## config.mk

```make
export PLATFORM = asap7
export DESIGN_NAME = table_cfg_ctrl
export DESIGN_NICKNAME = d
export VERILOG_FILES = /design/src/rtl/table_cfg_ctrl.sv
export SDC_FILE = /design/constraint.sdc
export NUM_CORES = 1
export LEC_CHECK = 0
export ABC_AREA = 0
export BUFFER_PORTS_ARGS = -buffer_cell BUFx2_ASAP7_75t_R
export CORE_UTILIZATION = 42
export CORNER = TC
export DETAILED_ROUTE_END_ITERATION = 10
export GPL_TIMING_DRIVEN = 0
export PLACE_DENSITY_LB_ADDON = 0.08
export SETUP_SLACK_MARGIN = 2.0
export SLEW_MARGIN = 20
export SYNTH_ARGS = -nofsm -noshare
export SYNTH_HDL_FRONTEND = slang
export SYNTH_SLANG_ARGS = --single-unit
```

## constraint.sdc

```tcl
# times in ps, capacitances in fF
create_clock -name sys_clk -period 590 [get_ports sys_clk]
set_clock_uncertainty 15 [all_clocks]
set_input_delay 29.5 -clock sys_clk [delete_from_list [all_inputs] [get_ports sys_clk]]
set_output_delay 29.5 -clock sys_clk [all_outputs]
set_load 2 [all_outputs]
```

## src/rtl/table_cfg_ctrl.sv

```systemverilog
// Table configuration controller: bulk clear of three config tables plus single host read/write access.
// Optional CLR_KEY_GATE_EN: hold Key_in_o low while a clear is running.
module table_cfg_ctrl #(
   parameter int unsigned RD_TIMEOUT = 16
) (
   input  logic        sys_clk,
   input  logic        rst_n,
   input  logic        clr_start,
   input  logic [3:0]  clr_data,
   output logic        clr_busy,
   output logic        clr_done,
   input  logic        host_req,
   input  logic        host_we,
   input  logic [1:0]  host_sel,
   input  logic [11:0] host_addr,
   input  logic [3:0]  host_wdata,
   output logic        host_ack,
   output logic [3:0]  host_rdata,
   output logic        host_rvalid,
   output logic        host_err,
   input  logic        Key_in_i,
   output logic        Key_in_o,
   output logic        enb_1,
   output logic        web_1,
   output logic [11:0] addrb_1,
   output logic [3:0]  dib_1,
   input  logic [3:0]  dob_1,
   input  logic        dob_valid_1,
   output logic        enb_2,
   output logic        web_2,
   output logic [11:0] addrb_2,
   output logic [3:0]  dib_2,
   input  logic [3:0]  dob_2,
   input  logic        dob_valid_2,
   output logic        enb_3,
   output logic        web_3,
   output logic [11:0] addrb_3,
   output logic [3:0]  dib_3,
   input  logic [3:0]  dob_3,
   input  logic        dob_valid_3
);

   typedef enum logic [1:0] {IDLE, CLEAR, ISSUE, RD_WAIT} state_t;

   localparam logic [15:0] WAIT_LAST = 16'(RD_TIMEOUT - 1);

   state_t      state;
   logic [11:0] cnt;
   logic [3:0]  clr_val;
   logic [1:0]  sel_q;
   logic        we_q;
   logic [15:0] wait_cnt;

   logic        clr_wr;
   logic [11:0] clr_addr_nxt;
   logic [3:0]  clr_data_nxt;
   logic        host_iss;
   logic        sel_valid;
   logic [3:0]  sel_data;

   // Port outputs are registered, so the clear write for the address the
   // next cycle will show is prepared one edge early.
   always_comb begin
      clr_wr       = 1'b0;
      clr_addr_nxt = '0;
      clr_data_nxt = clr_data;
      host_iss     = 1'b0;
      if (state == IDLE) begin
         clr_wr   = clr_start;
         host_iss = !clr_start && host_req;
      end else if (state == CLEAR) begin
         clr_wr       = (cnt != 12'hFFF);
         clr_addr_nxt = cnt + 12'd1;
         clr_data_nxt = clr_val;
      end
   end

   always_comb begin
      sel_valid = 1'b0;
      sel_data  = '0;
      case (sel_q)
         2'd1: begin sel_valid = dob_valid_1; sel_data = dob_1; end
         2'd2: begin sel_valid = dob_valid_2; sel_data = dob_2; end
         2'd3: begin sel_valid = dob_valid_3; sel_data = dob_3; end
         default: begin sel_valid = 1'b0; sel_data = '0; end
      endcase
   end

   always_ff @(posedge sys_clk) begin
      if (!rst_n) begin
         state       <= IDLE;
         cnt         <= '0;
         clr_val     <= '0;
         sel_q       <= '0;
         we_q        <= 1'b0;
         wait_cnt    <= '0;
         clr_busy    <= 1'b0;
         clr_done    <= 1'b0;
         host_ack    <= 1'b0;
         host_rdata  <= '0;
         host_rvalid <= 1'b0;
         host_err    <= 1'b0;
         enb_1 <= 1'b0; web_1 <= 1'b0; addrb_1 <= '0; dib_1 <= '0;
         enb_2 <= 1'b0; web_2 <= 1'b0; addrb_2 <= '0; dib_2 <= '0;
         enb_3 <= 1'b0; web_3 <= 1'b0; addrb_3 <= '0; dib_3 <= '0;
      end else begin
         clr_done    <= 1'b0;
         host_ack    <= 1'b0;
         host_rvalid <= 1'b0;
         host_err    <= 1'b0;
         enb_1 <= 1'b0; web_1 <= 1'b0; addrb_1 <= '0; dib_1 <= '0;
         enb_2 <= 1'b0; web_2 <= 1'b0; addrb_2 <= '0; dib_2 <= '0;
         enb_3 <= 1'b0; web_3 <= 1'b0; addrb_3 <= '0; dib_3 <= '0;

         case (state)
            IDLE: begin
               if (clr_start) begin
                  state    <= CLEAR;
                  cnt      <= '0;
                  clr_val  <= clr_data;
                  clr_busy <= 1'b1;
               end else if (host_req) begin
                  state    <= ISSUE;
                  sel_q    <= host_sel;
                  we_q     <= host_we;
                  host_ack <= 1'b1;
                  host_err <= (host_sel == 2'd0);
               end
            end
            CLEAR: begin
               if (cnt == 12'hFFF) begin
                  state    <= IDLE;
                  cnt      <= '0;
                  clr_busy <= 1'b0;
                  clr_done <= 1'b1;
               end else begin
                  cnt <= cnt + 12'd1;
               end
            end
            ISSUE: begin
               wait_cnt <= '0;
               state    <= (sel_q != 2'd0 && !we_q) ? RD_WAIT : IDLE;
            end
            RD_WAIT: begin
               if (sel_valid) begin
                  host_rvalid <= 1'b1;
                  host_rdata  <= sel_data;
                  state       <= IDLE;
               end else if (wait_cnt == WAIT_LAST) begin
                  host_rvalid <= 1'b1;
                  host_err    <= 1'b1;
                  host_rdata  <= '0;
                  state       <= IDLE;
               end else begin
                  wait_cnt <= wait_cnt + 16'd1;
               end
            end
            default: state <= IDLE;
         endcase

         // Tables 2 and 3 are shallower; their ports stay idle past their depth.
         if (clr_wr) begin
            enb_1 <= 1'b1; web_1 <= 1'b1; addrb_1 <= clr_addr_nxt; dib_1 <= clr_data_nxt;
            if (clr_addr_nxt < 12'd2048) begin
               enb_2 <= 1'b1; web_2 <= 1'b1; addrb_2 <= clr_addr_nxt; dib_2 <= clr_data_nxt;
            end
            if (clr_addr_nxt < 12'd1024) begin
               enb_3 <= 1'b1; web_3 <= 1'b1; addrb_3 <= clr_addr_nxt; dib_3 <= clr_data_nxt;
            end
         end

         if (host_iss) begin
            case (host_sel)
               2'd1: begin enb_1 <= 1'b1; web_1 <= host_we; addrb_1 <= host_addr; dib_1 <= host_wdata; end
               2'd2: begin enb_2 <= 1'b1; web_2 <= host_we; addrb_2 <= host_addr; dib_2 <= host_wdata; end
               2'd3: begin enb_3 <= 1'b1; web_3 <= host_we; addrb_3 <= host_addr; dib_3 <= host_wdata; end
               default: ;
            endcase
         end
      end
   end

`ifdef CLR_KEY_GATE_EN
   assign Key_in_o = Key_in_i & ~clr_busy;
`else
   assign Key_in_o = Key_in_i;
`endif

endmodule

```

==> summary.md, run 1 <==
| Metric | Value |
|---|---|
| CTS tree | built |
| Worst setup EP type | flop |
| Clk slew on worst S/H paths | 30 ps |
| DP HPWL | 1.05 mm |
| Core area | 150 um^2 |
| Hold Path Class | input port to flop |
| Die area | 208 um^2 |
| Via count | 4958 |
| Cell Area, Synth | 64.7 um^2 |
| Die width | 14.4 um |
| Synth cell types | 30 |
| Diode count | 0 |
| Longest Clk Path Bufs | 2 |
| # Post-CTS Setup Buffers | 0 |
| Slew margin rel. | 75.2% |
| WS Path Type | flop to flop |
| YS warnings | 1 |
| Remaining DRCs | 0 |
| Min Tclk post-route | 416 ps |
| Number of max-cap violations | 0 |
| Seq/Total Area, Yosys | 45.1% |
| R2r worst-path depth | 7 |
| GRT overflow | 0 |
| Count leader, synth | DFFHQNx1 |
| H-tree levels | 3 |
| Pleak | 76.2 nW |
| Share of cells above drive strength 1 | 46.3% |
| Fill cells | 837 |
| Vias per cell | 6.40 |
| Most area-consuming cells after synthesis | DFFHQNx1 45%, AND2x2 6.9%, INVx1 5.6% |
| Number of placement rows | 45 |
| Initial DRC count | 98 |
| Crit start category | flop |
| PwrDens | 5130 nW/um^2 |
| Utilization after layout | 54.1% |
| First-pass GRT wire length | 2.29 mm |
| Worst Tran Pin Value | 79.5 ps |
| Boundary pin count | 107 |
| CP Data Required Time | 631 ps |
| Critical Path Max Stage Delay | 77 ps |
| Biggest fanout along the worst timing path | 10 |
| Vias in the first global route | 4768 |
| WHS | 2.11 ps |
| GRT M2 Usage | 19.2% |
| Drt first pass iters | 4 |
| Final hold violation count | 0 |
| Clk sinks | 100 |
| Synth area leader | DFFHQNx1 |
| Final Cycle Share | 70.5% |
| Async S/R FF share, synth | 0% |
| M3 GRT Util | 16.5% |
| Synth Register Bits | 100 |
| Yosys top cell area share | 45.1% |
| Net count after synthesis | 548 |
| Chip Height | 14.4 um |
| WHS Path Cells | 3 |
| Top post-synthesis cells by count | 100 x DFFHQNx1, 83 x INVx1, 51 x AND2x2 |
| RSZ-0062 raised after global routing | false |
| Clock latency on the worst-skew pair | 67 ps |
| Slowest cell on crit path | DFFHQNx1 |
| Main synth FF type | DFFHQNx1 |
| Gr usage total | 8.49% |
| Pin count of the biggest net entering global routing | 17 |
| Dpl ws | 179 ps |
| Syn Area/Cell | 0.128 um^2 |
| Nets | 723 |
| Worst setup margin | 174 ps |
| Drt wl/cell | 1.85 um |
| Routed WL | 1.43 mm |
| Synthesized instance count | 505 |
| Outcome | complete, no violations |
| GR Util M4 | 2.90% |
| Max-slew violation count | 0 |
| Crit-path cells | OR5x1 > OR4x2 > OA21x2 > NAND2x1 > BUFx3 > AO22x1 > AND2x2 |
| Final ANT Viol Nets | 0 |
| Most Crowded Layer GR | M2 |
| IO buf count | 104 |
| Synthesis-to-finish area growth | 25.6% |
| Total power | 417 uW |
| Placer Congestion | 0.539 |
| Peak Freq | 2400 MHz |
| R2R setup slack | 174 ps |
| Setup TNS | 0 ps |
| Final Setup Violations | 0 |
| Worst VDD drop | 1830 uV |
| Clk root buf | BUFx4 |
| Initial Utilization | 43.0% |
| CTS Buf Count | 9 |
| Crit path DAT | 457 ps |
## worst max-delay path, delay by kind of cell, from the launching register on
kind	cells	cell delay, ps
and+or+nand+nor	4	200
DFF	1	77
AOI/OAI and AO/OA	2	65
buffers and inverters	1	42
## layout make-up
cell class	count	area [um^2]	share of cell area, %
Buffer	24	1.84	2.26
Clock buffer	12	1.44	1.78
Clock inverter	4	0.539	0.664
Inverter	83	3.63	4.47
Multi-Input combinational cell	298	30.0	37.0
Sequential cell	100	29.2	35.9
Tap cell	90	2.62	3.23
Timing Repair Buffer	164	12.0	14.7
## registers in the layout, summed over array words and instances (netlist names), 2 cells and up
| signal | cells |
|---|---|
| dib_3 | 4 |
| cnt | 12 |
| dib_2 | 4 |
| addrb_2 | 12 |
| addrb_3 | 12 |
| state | 2 |
| addrb_1 | 12 |
| clr_val | 4 |
| wait_cnt | 16 |
| dib_1 | 4 |
| sel_q | 2 |
| host_rdata | 4 |
## layer usage
layer,vias to the layer above,routed length [um]
M7,-,0
M6,0,0
M5,0,49
M4,54,133
M3,289,653
M2,2565,594
M1,2050,-
## logic make-up (layout without fill, tap and decap cells)
logic type                after synthesis  in the layout  synth area share [%]
buffers and inverters                 107            287                  8.45
xor gates and xnor gates                4              4                 0.992
and+or+nand+nor                       163            163                  22.8
DFF                                   100            100                  45.1
AOI/OAI and AO/OA                     131            131                  22.7
## stage by stage
stage | instance area (um^2) | std cells
final | 81.2 | 775
after global routing | 81.2 | 775
after CTS | 80.8 | 769
after detailed placement | 74.9 | 699
after global placement | 74.9 | 699
after floorplan | 64.7 | 505
## report_power, final
| group | internal, mW | total, mW | switching (mW) | leakage (nW) |
|---|---|---|---|---|
| clock network | 0.0482 | 0.118 | 0.0693 | 2.20 |
| logic | 0.0403 | 0.0832 | 0.0428 | 51.9 |
| registers | 0.212 | 0.216 | 0.00376 | 22.1 |
## what timing repair did
item / CTS / global route
gates resized for setup: 0 / 0
setup endpoints to repair: 0 / 0
hold buffers: 54 / 6
hold endpoints to repair: 57 / 9
## final timing paths
kind,from,to
worst max-delay path,cnt[1],addrb_2[7]
worst min-delay path,rst_n,wait_cnt[0]
worst max register to register,cnt[1],addrb_2[7]
worst min register to register,wait_cnt[13],wait_cnt[13]
## layout by cell type, fill, tap and decap left out, drive strengths merged, types with 2 or more instances in the layout
master,instances
OR3,12
BUF,200
OR2,14
OR5,2
AND4,6
XOR2,4
AOI21,9
OR4,9
OA21,32
AO32,27
INV,86
AND2,51
NOR2,24
DFFHQN,100
NAND2,24
AO22,15
AO21,20
OAI21,11
OA211,10
AND3,19
AOI22,5
Note: power is estimated with default switching activity, not from simulation.
==> inputs of run 2 (changes only) <==
--- a/config.mk
+++ b/config.mk
@@ -5,7 +5,7 @@
 export SDC_FILE = /design/constraint.sdc
 export NUM_CORES = 1
 export LEC_CHECK = 0
-export ABC_AREA = 0
+export ABC_AREA = 1
 export BUFFER_PORTS_ARGS = -buffer_cell BUFx2_ASAP7_75t_R
 export CORE_UTILIZATION = 42
 export CORNER = TC
==> constraint.sdc (replaced) <==
# times in ps, capacitances in fF
create_clock -name sys_clk -period 400 [get_ports sys_clk]
set_clock_uncertainty 15 [all_clocks]
set_input_delay 20 -clock sys_clk [delete_from_list [all_inputs] [get_ports sys_clk]]
set_output_delay 20 -clock sys_clk [all_outputs]
set_load 2 [all_outputs]
==> summary.md, run 2 <==
| Metric | Value |
|---|---|
| DP HPWL | 1.23 mm (+17%) |
| Synth Register Bits | 100 (unchanged) |
| Boundary pin count | 107 (unchanged) |
| Final Cycle Share | 85.0% (+14 points) |
| Synthesis-to-finish area growth | 24.5% |
| Main synth FF type | DFFHQNx1 |
| Setup TNS | 0 ps (unchanged) |
| Synth cell types | 30 (unchanged) |
| Worst setup margin | 60.0 ps (-114 ps) |
| Clk sinks | 100 (unchanged) |
| Yosys top cell area share | 37.7% (-7.4 points) |
| Hold_buf cts | 89 (+65%) |
| Utilization after layout | 53.9% (-0.18 points) |
| M2 Wirelength | 678 um (+14%) |
| Via count | 5796 (+17%) |
| Reg with most FFs | wait_cnt |
| Net count after synthesis | 697 (+27%) |
| Dpl ws | 61.7 ps (-117 ps) |
| Final ANT Viol Nets | 0 (unchanged) |
| WS Path Type | flop to flop |
| CP Data Required Time | 437 ps (-194 ps) |
| Min Tclk post-route | 340 ps (-76.2 ps) |
| Fill cells | 981 (+17%) |
| Final Setup Violations | 0 (unchanged) |
| # Post-CTS Setup Buffers | 0 (unchanged) |
| Drt wl/cell | 1.70 um (-7.7%) |
| Most frequent cells in the layout | 209 x BUFx2, 114 x INVx1, 100 x DFFHQNx1 |
| Chip Height | 15.6 um (+8.0%) |
| First-pass GRT wire length | 2.64 mm (+16%) |
| Number of max-cap violations | 0 (unchanged) |
| Pin count of the biggest net entering global routing | 18 (+1) |
| Slew margin rel. | 71.4% (-3.8 points) |
| Crit path DAT | 377 ps (-80 ps) |
| PwrDens | 6280 nW/um^2 (+22%) |
| CTS Buf Count | 9 (unchanged) |
| Max FFs per register | 16 (unchanged) |
| Seq/Total Area, Yosys | 37.7% (-7.4 points) |
| M4 WL | 109 um (-18%) |
| Synthesized instance count | 654 (+30%) |
| Drt first pass iters | 4 (unchanged) |
| Slowest cell on crit path | DFFHQNx1 |
| Gr usage total | 8.40% (-0.087 points) |
| Longest Clk Path Bufs | 2 (unchanged) |
| Clock latency on the worst-skew pair | 67 ps (about the same) |
| CTS tree | built |
| # resized after CTS | 0 (unchanged) |
| IO buf count | 104 (unchanged) |
| Pleak | 93.0 nW (+22%) |
| H-tree levels | 3 (unchanged) |
| Crit start category | flop |
| Number of placement rows | 49 (+8.9%) |
| Worst setup EP type | flop |
| Top sig layer | M5 |
| Outcome | complete, no violations |
| Routed WL | 1.64 mm (+14%) |
| Most area-consuming cells after synthesis | DFFHQNx1 38%, NAND2x1 9.8%, AOI21x1 7.8% |
| Most common cell after layout, fill and taps aside | BUFx2 |
| M3 WL | 789 um (+21%) |
| Clk slew on worst S/H paths | 32 ps (+2 ps) |
| Synth area leader | DFFHQNx1 |
| Biggest fanout along the worst timing path | 10 (unchanged) |
| Peak Freq | 2940 MHz (+22%) |
| Final hold violation count | 0 (unchanged) |
| Remaining DRCs | 0 (unchanged) |
| Vias in the first global route | 5593 (+17%) |
| Worst VDD drop | 2050 uV (+12%) |
| Hold Path Class | input port to flop |
| Async S/R FF share, synth | 0% (unchanged) |
| Diode count | 0 (unchanged) |
| Max-slew violation count | 0 (unchanged) |
| Count leader, synth | INVx1 |
| Die area | 242 um^2 (+17%) |
| Core area | 179 um^2 (+19%) |
| Share of cells above drive strength 1 | 41.6% (-4.7 points) |
| Cell Area, Synth | 77.3 um^2 (+19%) |
| Crit-path cells | INVx1 > OR3x1 > NAND3x2 > OAI21x1 > NAND2x2 > BUFx6f > NAND2x1 > AOI21x1 |
| Critical Path Max Stage Delay | 80 ps (+2 ps) |
| Initial Utilization | 43.3% (+0.23 points) |
| Vias per cell | 6.03 (-5.7%) |
| Worst Tran Pin Value | 91.5 ps (+12.0 ps) |
| Die width | 15.6 um (+8.0%) |
| GRT overflow | 0 (unchanged) |
| Placer Congestion | 0.539 (+0.11%) |
| Top post-synthesis cells by count | 114 x INVx1, 100 x DFFHQNx1, 87 x NAND2x1 |
| Clk root buf | BUFx4 |
| RSZ-0062 raised after global routing | false |
| Initial DRC count | 58 (-41%) |
| Syn Area/Cell | 0.118 um^2 (-7.7%) |
| YS warnings | 1 (unchanged) |
| Nets | 901 (+25%) |
-- run 2: logic make-up after synthesis --
logic type	count (synthesis)	share of synthesized area, %
AO/OA/AOI/OAI	151	20.9
flip-flops	100	37.7
AND/OR/NAND/NOR	259	31.2
XOR/XNOR	4	0.830
buffers and inverters	140	9.32
-- run 2: critical path, delay by kind of cell (launching register included) --
kind,cells,cell delay [ps]
AND/OR/NAND/NOR,4,118
flip-flops,1,80
buffers and inverters,2,56
AO/OA/AOI/OAI,2,51
-- run 2: metal layers --
metal	global-route usage (%)	vias up
M1	-	2437
M2	19.0	3043
M3	17.2	255
M4	1.99	61
M5	2.65	0
M6	0	0
M7	0	-
-- run 2: metrics by stage --
stage / power [mW] / area, um^2 / hold WS (ps) / instances
3_3_place_gp: 0.426 / 87.7 / 29.7 / 856
5_1_grt: 0.621 / 96.3 / 1.12 / 961
6_report: 0.604 / 96.3 / 2.79 / 961
3_5_place_dp: 0.427 / 87.7 / 29.7 / 856
2_1_floorplan: 0.398 / 77.3 / 7.57 / 654
4_1_cts: 0.607 / 96.3 / 0.779 / 961
-- run 2: power breakdown --
| group | switching [mW] | internal, mW | total (mW) |
|---|---|---|---|
| clock | 0.109 | 0.0696 | 0.178 |
| combinational | 0.0611 | 0.0494 | 0.111 |
| sequential | 0.00550 | 0.310 | 0.315 |
-- run 2: path summary, 6_finish.rpt --
path	startpoint	end	slack, ps	depth (start not counted)
worst min-delay path	host_sel[1]	sel_q[1]	3	4
worst min register to register	wait_cnt[1]	wait_cnt[1]	58	3
worst max-delay path	sel_q[1]	wait_cnt[8]	60	8
worst max register to register	sel_q[1]	wait_cnt[8]	60	8
-- run 2: cell type report --
class,instances,area (um^2),share of cell area (%)
sequential,100,29.2,30.3
clock inverter,5,0.714,0.742
multi-input combinational,414,40.9,42.5
buffer,24,2.10,2.18
clock buffer,11,1.33,1.38
tap,98,2.86,2.97
timing repair buffer,193,14.1,14.6
inverter,116,5.10,5.30
